==> config.mk <==
export PLATFORM = ihp-sg13g2
export DESIGN_NAME = adc_sample_reader_flat
export DESIGN_NICKNAME = d
export VERILOG_FILES = /design/src/rtl/adc_sample_reader_if.sv /design/src/rtl/adc_sample_reader.sv /design/src/flat_wrapper.sv
export SDC_FILE = /design/constraint.sdc
export NUM_CORES = 1
export LEC_CHECK = 0
export BUFFER_PORTS_ARGS = -buffer_cell sg13g2_buf_1
export CAP_MARGIN = 20
export CORE_UTILIZATION = 57
export DETAILED_ROUTE_END_ITERATION = 7
export GPL_ROUTABILITY_DRIVEN = 1
export PLACE_DENSITY = 0.93
export RECOVER_POWER = 25
export SETUP_SLACK_MARGIN = 0.1
export SYNTH_ARGS = -nofsm -noshare
export SYNTH_HDL_FRONTEND = slang
export SYNTH_SLANG_ARGS = --single-unit
==> constraint.sdc <==
create_clock -name pin_clk -period 1.65 [get_ports pin_clk]
set_input_delay 0.33 -clock pin_clk [delete_from_list [all_inputs] [get_ports pin_clk]]
set_output_delay 0.33 -clock pin_clk [all_outputs]
set_load 0.005 [all_outputs]
==> src/rtl/adc_sample_reader_if.sv <==
// Output sample handshake between adc_sample_reader and its consumer.
interface adc_sample_reader_if #(
  parameter int unsigned DATA_BITS = 12
);
  logic [DATA_BITS-1:0] sample;
  logic                 sample_valid;
  logic                 sample_ready;

  modport master (
    output sample,
    output sample_valid,
    input  sample_ready
  );

  modport slave (
    input  sample,
    input  sample_valid,
    output sample_ready
  );
endinterface

==> src/rtl/adc_sample_reader.sv <==
// Serial ADC frame reader: runs a quiet gap, clocks out one frame on
// adc_sclk, checks the lead bits and presents the sample on a
// valid/ready handshake with sticky overrun and format-error flags.
module adc_sample_reader #(
  parameter int unsigned CLK_DIV      = 1,
  parameter int unsigned FRAME_BITS   = 16,
  parameter int unsigned LEAD_BITS    = 4,
  parameter int unsigned DATA_BITS    = 12,
  parameter int unsigned QUIET_CYCLES = 4
) (
  input  logic                       pin_clk,
  input  logic                       reset_n,
  input  logic                       enable,
  input  logic                       start,
  output logic                       adc_cs_n,
  output logic                       adc_sclk,
  input  logic                       adc_so,
  adc_sample_reader_if.master        smp,
  output logic                       overrun,
  output logic                       format_err,
  input  logic                       clear_flags
);

  localparam int unsigned BW = $clog2(FRAME_BITS + 1);
  localparam int unsigned QW = (QUIET_CYCLES > 1) ? $clog2(QUIET_CYCLES) : 1;

  localparam logic [1:0] S_IDLE  = 2'd0;
  localparam logic [1:0] S_QUIET = 2'd1;
  localparam logic [1:0] S_SHIFT = 2'd2;
  localparam logic [1:0] S_DONE  = 2'd3;

  localparam logic [BW-1:0] LAST_BIT   = BW'(FRAME_BITS - 1);
  localparam logic [BW-1:0] DATA_LO    = BW'(LEAD_BITS);
  localparam logic [BW-1:0] DATA_HI    = BW'(LEAD_BITS + DATA_BITS);
  localparam logic [7:0]    DIV_LAST   = 8'(CLK_DIV - 1);
  localparam logic [QW-1:0] QUIET_LAST = QW'((QUIET_CYCLES > 0) ? QUIET_CYCLES - 1 : 0);

  logic [1:0]           state;
  logic [7:0]           div_cnt;
  logic [BW-1:0]        bit_cnt;
  logic [QW-1:0]        q_cnt;
  logic [DATA_BITS-1:0] shreg;

  logic sclk_tick;
  logic sclk_rise;
  logic lead_hit;
  logic data_bit;
  logic load;
  logic drop;

  // Phase-end strobes and capture qualifiers derived from the sequencer state
  always_comb begin
    sclk_tick = (state == S_SHIFT) && (div_cnt == DIV_LAST);
    sclk_rise = sclk_tick && !adc_sclk;
    lead_hit  = sclk_rise && adc_so && (bit_cnt < DATA_LO);
    data_bit  = sclk_rise && (bit_cnt >= DATA_LO) && (bit_cnt < DATA_HI);
    load      = (state == S_DONE) && (!smp.sample_valid || smp.sample_ready);
    drop      = (state == S_DONE) && !load;
  end

  // Frame sequencer: quiet gap, SCLK generation, frame end and restart
  always_ff @(posedge pin_clk or negedge reset_n) begin
    if (!reset_n) begin
      state    <= S_IDLE;
      adc_cs_n <= 1'b1;
      adc_sclk <= 1'b1;
      div_cnt  <= '0;
      bit_cnt  <= '0;
      q_cnt    <= '0;
    end else begin
      case (state)
        S_IDLE: begin
          adc_cs_n <= 1'b1;
          adc_sclk <= 1'b1;
          if (enable || start) begin
            state <= S_QUIET;
            q_cnt <= '0;
          end
        end
        S_QUIET: begin
          if (q_cnt >= QUIET_LAST) begin
            state    <= S_SHIFT;
            adc_cs_n <= 1'b0;
            adc_sclk <= 1'b0;
            div_cnt  <= '0;
            bit_cnt  <= '0;
          end else begin
            q_cnt <= q_cnt + 1'b1;
          end
        end
        S_SHIFT: begin
          if (sclk_tick) begin
            div_cnt <= '0;
            if (!adc_sclk) begin
              adc_sclk <= 1'b1;
            end else if (bit_cnt == LAST_BIT) begin
              // SCLK is already high, so it simply stays at its idle level
              adc_cs_n <= 1'b1;
              state    <= S_DONE;
            end else begin
              adc_sclk <= 1'b0;
              bit_cnt  <= bit_cnt + 1'b1;
            end
          end else begin
            div_cnt <= div_cnt + 1'b1;
          end
        end
        default: begin
          state <= enable ? S_QUIET : S_IDLE;
          q_cnt <= '0;
        end
      endcase
    end
  end

  // Data bits shift in MSB first; lead and trailing bits never enter
  always_ff @(posedge pin_clk or negedge reset_n) begin
    if (!reset_n) begin
      shreg <= '0;
    end else if (data_bit) begin
      shreg <= DATA_BITS'({shreg, adc_so});
    end
  end

  // Output handshake: a load in DONE takes priority over the consume clear
  always_ff @(posedge pin_clk or negedge reset_n) begin
    if (!reset_n) begin
      smp.sample       <= '0;
      smp.sample_valid <= 1'b0;
    end else if (load) begin
      smp.sample       <= shreg;
      smp.sample_valid <= 1'b1;
    end else if (smp.sample_valid && smp.sample_ready) begin
      smp.sample_valid <= 1'b0;
    end
  end

  // Sticky flags; a set in the same cycle as clear_flags wins
  always_ff @(posedge pin_clk or negedge reset_n) begin
    if (!reset_n) begin
      overrun    <= 1'b0;
      format_err <= 1'b0;
    end else begin
      if (drop) begin
        overrun <= 1'b1;
      end else if (clear_flags) begin
        overrun <= 1'b0;
      end
      if (lead_hit) begin
        format_err <= 1'b1;
      end else if (clear_flags) begin
        format_err <= 1'b0;
      end
    end
  end

endmodule

==> src/flat_wrapper.sv <==
// flat-port wrapper written by rule: the top's interface ports become plain ports
module adc_sample_reader_flat 
#(
  parameter int unsigned CLK_DIV      = 1,
  parameter int unsigned FRAME_BITS   = 16,
  parameter int unsigned LEAD_BITS    = 4,
  parameter int unsigned DATA_BITS    = 12,
  parameter int unsigned QUIET_CYCLES = 4
)
  (pin_clk, reset_n, enable, start, adc_cs_n, adc_sclk, adc_so, overrun, format_err, clear_flags, smp_sample, smp_sample_valid, smp_sample_ready);
  adc_sample_reader_if #(.DATA_BITS(DATA_BITS)) smp_i ();
  input  logic pin_clk;
  input  logic reset_n;
  input  logic enable;
  input  logic start;
  output logic adc_cs_n;
  output logic adc_sclk;
  input  logic adc_so;
  output logic overrun;
  output logic format_err;
  input  logic clear_flags;
  output wire logic [$bits(smp_i.sample)-1:0] smp_sample;
  output wire logic [$bits(smp_i.sample_valid)-1:0] smp_sample_valid;
  input wire logic [$bits(smp_i.sample_ready)-1:0] smp_sample_ready;
  assign smp_sample = smp_i.sample;
  assign smp_sample_valid = smp_i.sample_valid;
  assign smp_i.sample_ready = smp_sample_ready;
  adc_sample_reader #(.CLK_DIV(CLK_DIV), .FRAME_BITS(FRAME_BITS), .LEAD_BITS(LEAD_BITS), .DATA_BITS(DATA_BITS), .QUIET_CYCLES(QUIET_CYCLES)) u_core (.pin_clk(pin_clk), .reset_n(reset_n), .enable(enable), .start(start), .adc_cs_n(adc_cs_n), .adc_sclk(adc_sclk), .adc_so(adc_so), .smp(smp_i), .overrun(overrun), .format_err(format_err), .clear_flags(clear_flags));
endmodule
==> key figures, run 1 <==
Cells and area
  • Post-Layout Cell Count: ~230
  • Diodes inserted: 0
  • Nets: 236
  • Share of post-route cells with drive strength above 1: 4.80%
  • Syn-to-layout area delta: 10.4%
  • Fillers: 298
  • Fin area: between 4000 and 5000 µm²

Routing
  • Metal2 wire length: between 2 and 3 mm
  • Top routing layer used: Metal4
  • DRC violations left: 0
  • Metal3 wire len: between 2 and 2.5 mm
  • WL final: between 5 and 6 mm
  • Initial DRC Count: between 90 and 100
  • Metal4 WL post-DR: 91 µm
  • Drt via density: between 6 and 7
  • Total number of vias: between 1,000 and 1,500
  • First drt pass iteration count: 4
  • Detail Route Antenna Nets: 0
  • DR WL/cell: 23.4 µm

Setup path
  • Critical Path Sink Type: flop
  • CP arrival: 1.40 ns
  • Critical path class: reg -> reg
  • Critical Path, Cell by Cell: buf_1 > nor2b_1 > nor2_1 > a21oi_1 > a21oi_1
  • CP max FO: 8
  • Slowest CP cell: nor2b_1
  • CP required: approximately 1.8 ns
  • CP most frequent cell: a21oi_1
  • Slowest stage delay, CP: roughly 0.31 ns
  • Critical path launch point type: flop

Timing
  • Setup_tns: 0 ns
  • Setup violators final: 0
  • Worst-margin pin slew: 0.295 ns
  • Max-fanout violation count: 0
  • Tcrit/Tclk final: between 70% and 80%
  • Slew Limit Fails: 0
  • Unrepaired setup endpoints after global routing: no
  • FMAX: about 770 MHz
  • Final WS setup: between 0.3 and 0.4 ns
  • WHS: roughly 0.26 ns
  • Period minus WS final: 1.30 ns
  • Worst Skew: about 0.0065 ns
  • Slew headroom: around nine tenths
  • Final Hold Vio Count: 0

Flow run
  • Max-cap violations: 0

Placement
  • DP Cell Count: 218
  • Final GP Congestion: around 0.47
  • Port Buffers: 23
  • Pre-CTS setup slack: approximately 0.33 ns
  • Placed cell areas: around 4000 µm²
  • DP HPWL: between 4 and 5 mm

Global routing
  • Total track usage: roughly 5.9%
  • Vias in the first global route: around 1,500
  • Initial antenna violation count: 0
  • Pin count of the biggest net entering global routing: 9
  • First-pass GRT wire length: just under 9 mm
  • Grt ovf: 0

Clock network
  • Clock latency on the worst-skew pair: approximately 0.22 ns
  • Cts hold-fix bufs: 0
  • CTS tree: done
  • Sink Count: 46
  • Clock transition at the registers of the reported paths: ~0.04 ns
  • Post-cts resize count: 0
  • Worst-case clock buffer depth: 2
  • Setup Fix Bufs, Post-CTS: 0
  • CTS H-tree lvls: 3
  • Cts bufs inserted: 9
  • Clock root buffer: buf_4

Synth
  • Mapped Avg Cell Area: 20.5 µm²
  • Syn nets: 190
  • Top cells by count, synth: dfrbpq_1 (46), mux2_1 (25), o21ai_1 (21), a21oi_1 (13), nand2_1 (10)
  • Synth top area share: between 60 and 70%
  • Syn Inst Count: approximately 180
  • Yosys reg bits: between 40 and 50
  • Ys Warns: 1
  • Register area share after synthesis: around three fifths
  • Yosys cell types: 26
  • Top_reg_cell synth: dfrbpq_1
  • Top-count cell post-synth: dfrbpq_1
  • Syn Std Cell Area: 3750 µm²
  • Top cell type by total area after synthesis: dfrbpq_1
  • Synth top area cells: dfrbpq_1 (60%), mux2_1 (12%), o21ai_1 (5.1%)

Floorplan
  • Die height: ~120 µm
  • Tapcell count: 0
  • Starting density of the core: approximately three fifths
  • Total die area: 13,500 µm²
  • Die width: 116 µm
  • Core area: 6400 µm²
  • Num rows: 21
  • # IOs: 24

Power
  • VDD IR-drop max: 3840 µV
  • Cell area power density: between 600 and 700 nW/µm²
  • Lkg Pwr: approximately 160 nW

Run status
  • Status: finished clean

Min path
  • Hold WC Path Type: in -> reg
final timing paths:
| check | depth (start not counted) | start | to | slack, ns |
|---|---|---|---|---|
| max | 5 | u_core.state[1]$_DFFE_PN0P_ | u_core.div_cnt[5]$_DFFE_PN0P_ | 0.35 |
| min | 2 | clear_flags | u_core.format_err$_DFFE_PN0P_ | 0.26 |
| max reg2reg | 5 | u_core.state[1]$_DFFE_PN0P_ | u_core.div_cnt[5]$_DFFE_PN0P_ | 0.35 |
| min reg2reg | 2 | u_core.format_err$_DFFE_PN0P_ | u_core.format_err$_DFFE_PN0P_ | 0.30 |
| max in group asynchronous | 3 | reset_n | u_core.smp.sample[7]$_DFFE_PN0P_ | 0.72 |
| min in group asynchronous | 1 | reset_n | u_core.bit_cnt[2]$_DFFE_PN0P_ | 0.41 |
worst max-delay path: cells and delay by family (launching register included):
family	cells	cell delay [ns]
AO/OA/AOI/OAI	2	0.21
buffers and inverters	1	0.18
flip-flops	1	0.26
AND/OR/NAND/NOR	2	0.54
power breakdown:
group / switching (W) / internal [W] / total, W
Combinational: 0.000261 / 0.000201 / 0.000462
Sequential: 0.0000769 / 0.00170 / 0.00177
Clock: 0.000226 / 0.000204 / 0.000430
registers in the layout (all words and copies together), names as in the netlist:
name                     flops
u_core.smp.sample           12
u_core.div_cnt               8
u_core.overrun               1
u_core.q_cnt                 2
u_core.smp.sample_valid      1
u_core.state                 2
u_core.bit_cnt               5
u_core.adc_cs_n              1
u_core.adc_sclk              1
u_core.format_err            1
u_core.shreg                12
layout make-up:
type / instances / area (µm²) / area share, %
clock inverters: 2 / 10.9 / 0.263
clock buffers: 9 / 131 / 3.16
repair buffers: 41 / 298 / 7.20
flip-flops and latches: 46 / 2250 / 54.5
inverters: 7 / 38.1 / 0.921
multi-input cells: 124 / 1400 / 34.0
cells by family (layout without fill, tap and decap cells):
family                 Yosys count  after routing  share of synthesized area, %
buffers and inverters           13             59                          2.37
AND/OR/NAND/NOR                 60             60                          15.4
multiplexers                    25             25                          12.1
AO/OA/AOI/OAI                   38             38                          9.54
flip-flops                      46             46                          60.1
XOR/XNOR                         1              1                         0.387
metrics by stage:
step / util [%] / power [W]
after floorplan: - / 0.00210
after global placement: 62.5 / 0.00223
after detailed placement: 62.5 / 0.00225
after CTS: 64.7 / 0.00268
after global routing: 64.6 / 0.00279
final: 64.6 / 0.00267
per-layer routing:
metal | up-vias | track usage [%]
Metal1 | 781 | -
Metal2 | 602 | 15.3
Metal4 | 0 | 0
Metal3 | 28 | 9.05
Metal5 | - | 0
cells in the final DEF, fill, tap and decap left out, drive strengths merged:
cell    netlist  routed
nor4          1       1
a22oi         1       1
nand2b        6       6
nand3b        4       4
mux2         25      25
or4           2       2
nor2          8       8
and3          1       1
and4          1       1
dfrbpq       46      46
xor2          1       1
nor3          3       3
and2          5       5
nor2b         4       4
a21o          3       3
nand3         8       8
nand2        10      10
nand4         4       4
a21oi        13      13
or2           1       1
inv           7       9
or3           2       2
buf           6      50
o21ai        21      21
Power figures use the tool's default switching activity.
==> inputs of run 2 (changes only) <==
clock period = 1.35 ns   (was 1.65 ns; I/O delays follow)
==> key figures, run 2 (synthesis gave the netlist of run 1 again) <==
Run status
  • Status: finished clean

Timing
  • Unrepaired setup endpoints after global routing: no
  • Setup violators final: 0
  • Worst-margin pin slew: between 0.3 and 0.4 ns
  • Setup_tns: 0 ns
  • FMAX: ~850 MHz
  • Max-fanout violation count: 0
  • Slew headroom: 86.9%
  • Period minus WS final: about 1.2 ns
  • Final WS setup: 0.180 ns
  • Slew Limit Fails: 0
  • Tcrit/Tclk final: between 80 and 90%
  • Final Hold Vio Count: 0
  • Worst Skew: 0.00490 ns

Routing
  • Metal4 WL post-DR: approximately 160 µm
  • Total number of vias: between 1,000 and 1,500
  • First drt pass iteration count: 4
  • Initial DRC Count: approximately 110
  • Metal2 wire length: between 3 and 4 mm
  • Metal3 wire len: 2.26 mm
  • WL final: approximately 5.5 mm
  • Drt via density: approximately 6.3
  • DRC violations left: 0
  • DR WL/cell: between 20 and 25 µm
  • Detail Route Antenna Nets: 0

Setup path
  • Critical path class: reg -> reg
  • CP max FO: 5
  • Critical Path Sink Type: flop
  • CP most frequent cell: a21o_1
  • Slowest stage delay, CP: 0.24 ns
  • Critical Path, Cell by Cell: or4_1 > nor4_2 > buf_2 > nand3_1 > a21o_1 > a21o_1
  • CP arrival: 1.28 ns
  • Critical path launch point type: flop
  • CP required: approximately 1.5 ns
  • Depth of the most critical reg-to-reg path: 6
  • Slowest CP cell: or4_1

Cells and area
  • Diodes inserted: 0
  • Share of post-route cells with drive strength above 1: ~8.6%
  • Most frequent cells in the layout: dfrbpq_1 (42), buf_1 (40), mux2_1 (25)
  • Most common cell after layout, fill and taps aside: dfrbpq_1
  • Fillers: between 200 and 300
  • Syn-to-layout area delta: 12.0%
  • Biggest regs: u_core.shreg: 12 flops, u_core.smp.sample: 12 flops, u_core.div_cnt: 8 flops
  • Nets: between 200 and 250

Min path
  • Hold depth: 2
  • Hold WC Path Type: in -> reg

Clock network
  • Clock root buffer: buf_4
  • Sink Count: 46
  • Clock latency on the worst-skew pair: about 0.22 ns
  • Cts hold-fix bufs: 0
  • Worst-case clock buffer depth: 2
  • Clock transition at the registers of the reported paths: ~0.04 ns
  • CTS tree: done
  • CTS H-tree lvls: 3
  • Cts bufs inserted: 9

Global routing
  • Grt ovf: 0
  • Pin count of the biggest net entering global routing: 9
  • First-pass GRT wire length: around 9 mm
  • Total track usage: under 10%
  • Initial antenna violation count: 0
  • Vias in the first global route: 1,482

Power
  • Switching Power: roughly 0.00068 W
  • Power share of the sequential group: between 60% and 70%
  • Int Pwr: between 0.002 and 0.003 W
  • Sw Ratio: between 20% and 30%
  • Cell area power density: roughly 780 nW/µm²
  • Clk pwr share: around 16%
  • Lkg Pwr: around 160 nW
  • VDD IR-drop max: 6930 µV
  • Gate power share: 17.6%

Placement
  • Final GP Congestion: approximately 0.47
  • Port Buffers: 23
  • Pre-CTS setup slack: 0.0892 ns
  • DP HPWL: between 4 and 5 mm

Floorplan
  • Die width: approximately 120 µm
  • Tapcell count: 0
  • Total die area: 13,500 µm²
  • Die height: between 100 and 150 µm
  • Num rows: 21
  • # IOs: 24
  • Core area: 6400 µm²
  • Starting density of the core: 58.5%

Flow run
  • Max-cap violations: 0
==> run 2: cell type report <==
cell class | instances | area, µm² | share of cell area (%)
Sequential cell | 46 | 2260 | 53.9
Multi-Input combinational cell | 124 | 1410 | 33.6
Timing Repair Buffer | 44 | 347 | 8.26
Clock buffer | 9 | 131 | 3.11
Inverter | 7 | 38.1 | 0.908
Clock inverter | 2 | 10.9 | 0.260
==> run 2: what timing repair did <==
action,CTS,global route
setup endpoints to repair,1,30
resized for setup,1,7
pin swaps,0,4
cloned,0,0
setup buffers,0,3
==> run 2: worst max-delay path, delay by kind of cell (launching register included) <==
family | cells | cell delay, ns
buffers and inverters | 1 | 0.14
AND/OR/NAND/NOR | 3 | 0.48
flip-flops | 1 | 0.20
AO/OA/AOI/OAI | 2 | 0.24
==> run 2: per-layer routing <==
layer | track usage (%) | share of wire [%] | vias up
Metal5 | 0 | 0.31 | -
Metal3 | 8.53 | 41 | 29
Metal2 | 16.6 | 56 | 643
Metal4 | 0 | 2.9 | 3
Metal1 | - | - | 784
==> run 2: power by group through the flow <==
stage	sequential, W	clock (W)	combinational [W]
final	0.00217	0.000524	0.000577
after floorplan	0.00216	0	0.000411
after CTS	0.00217	0.000543	0.000574
after global placement	0.00219	0	0.000555
after global routing	0.00219	0.000591	0.000648
after detailed placement	0.00219	0	0.000569
==> run 2: final timing paths <==
kind | end | start | slack (ns)
worst min-delay path | u_core.format_err$_DFFE_PN0P_ | clear_flags | 0.20
min in group asynchronous | u_core.div_cnt[0]$_DFFE_PN0P_ | reset_n | 0.36
worst max-delay path | u_core.bit_cnt[2]$_DFFE_PN0P_ | u_core.div_cnt[4]$_DFFE_PN0P_ | 0.18
worst min register to register | u_core.format_err$_DFFE_PN0P_ | u_core.format_err$_DFFE_PN0P_ | 0.30
max in group asynchronous | u_core.smp.sample[4]$_DFFE_PN0P_ | reset_n | 0.49
worst max register to register | u_core.bit_cnt[2]$_DFFE_PN0P_ | u_core.div_cnt[4]$_DFFE_PN0P_ | 0.18
==> run 2: metrics by stage <==
step           cells  utilization, %  total power, W  hold WS [ns]  cell area [µm²]
2_1_floorplan    183               -         0.00257         0.265             3750
3_3_place_gp     218            63.0         0.00275         0.276             4030
3_5_place_dp     218            63.0         0.00276         0.287             4030
4_1_cts          229            65.2         0.00329         0.186             4170
5_1_grt          232            65.5         0.00343         0.188             4190
6_report         232            65.5         0.00328         0.196             4190
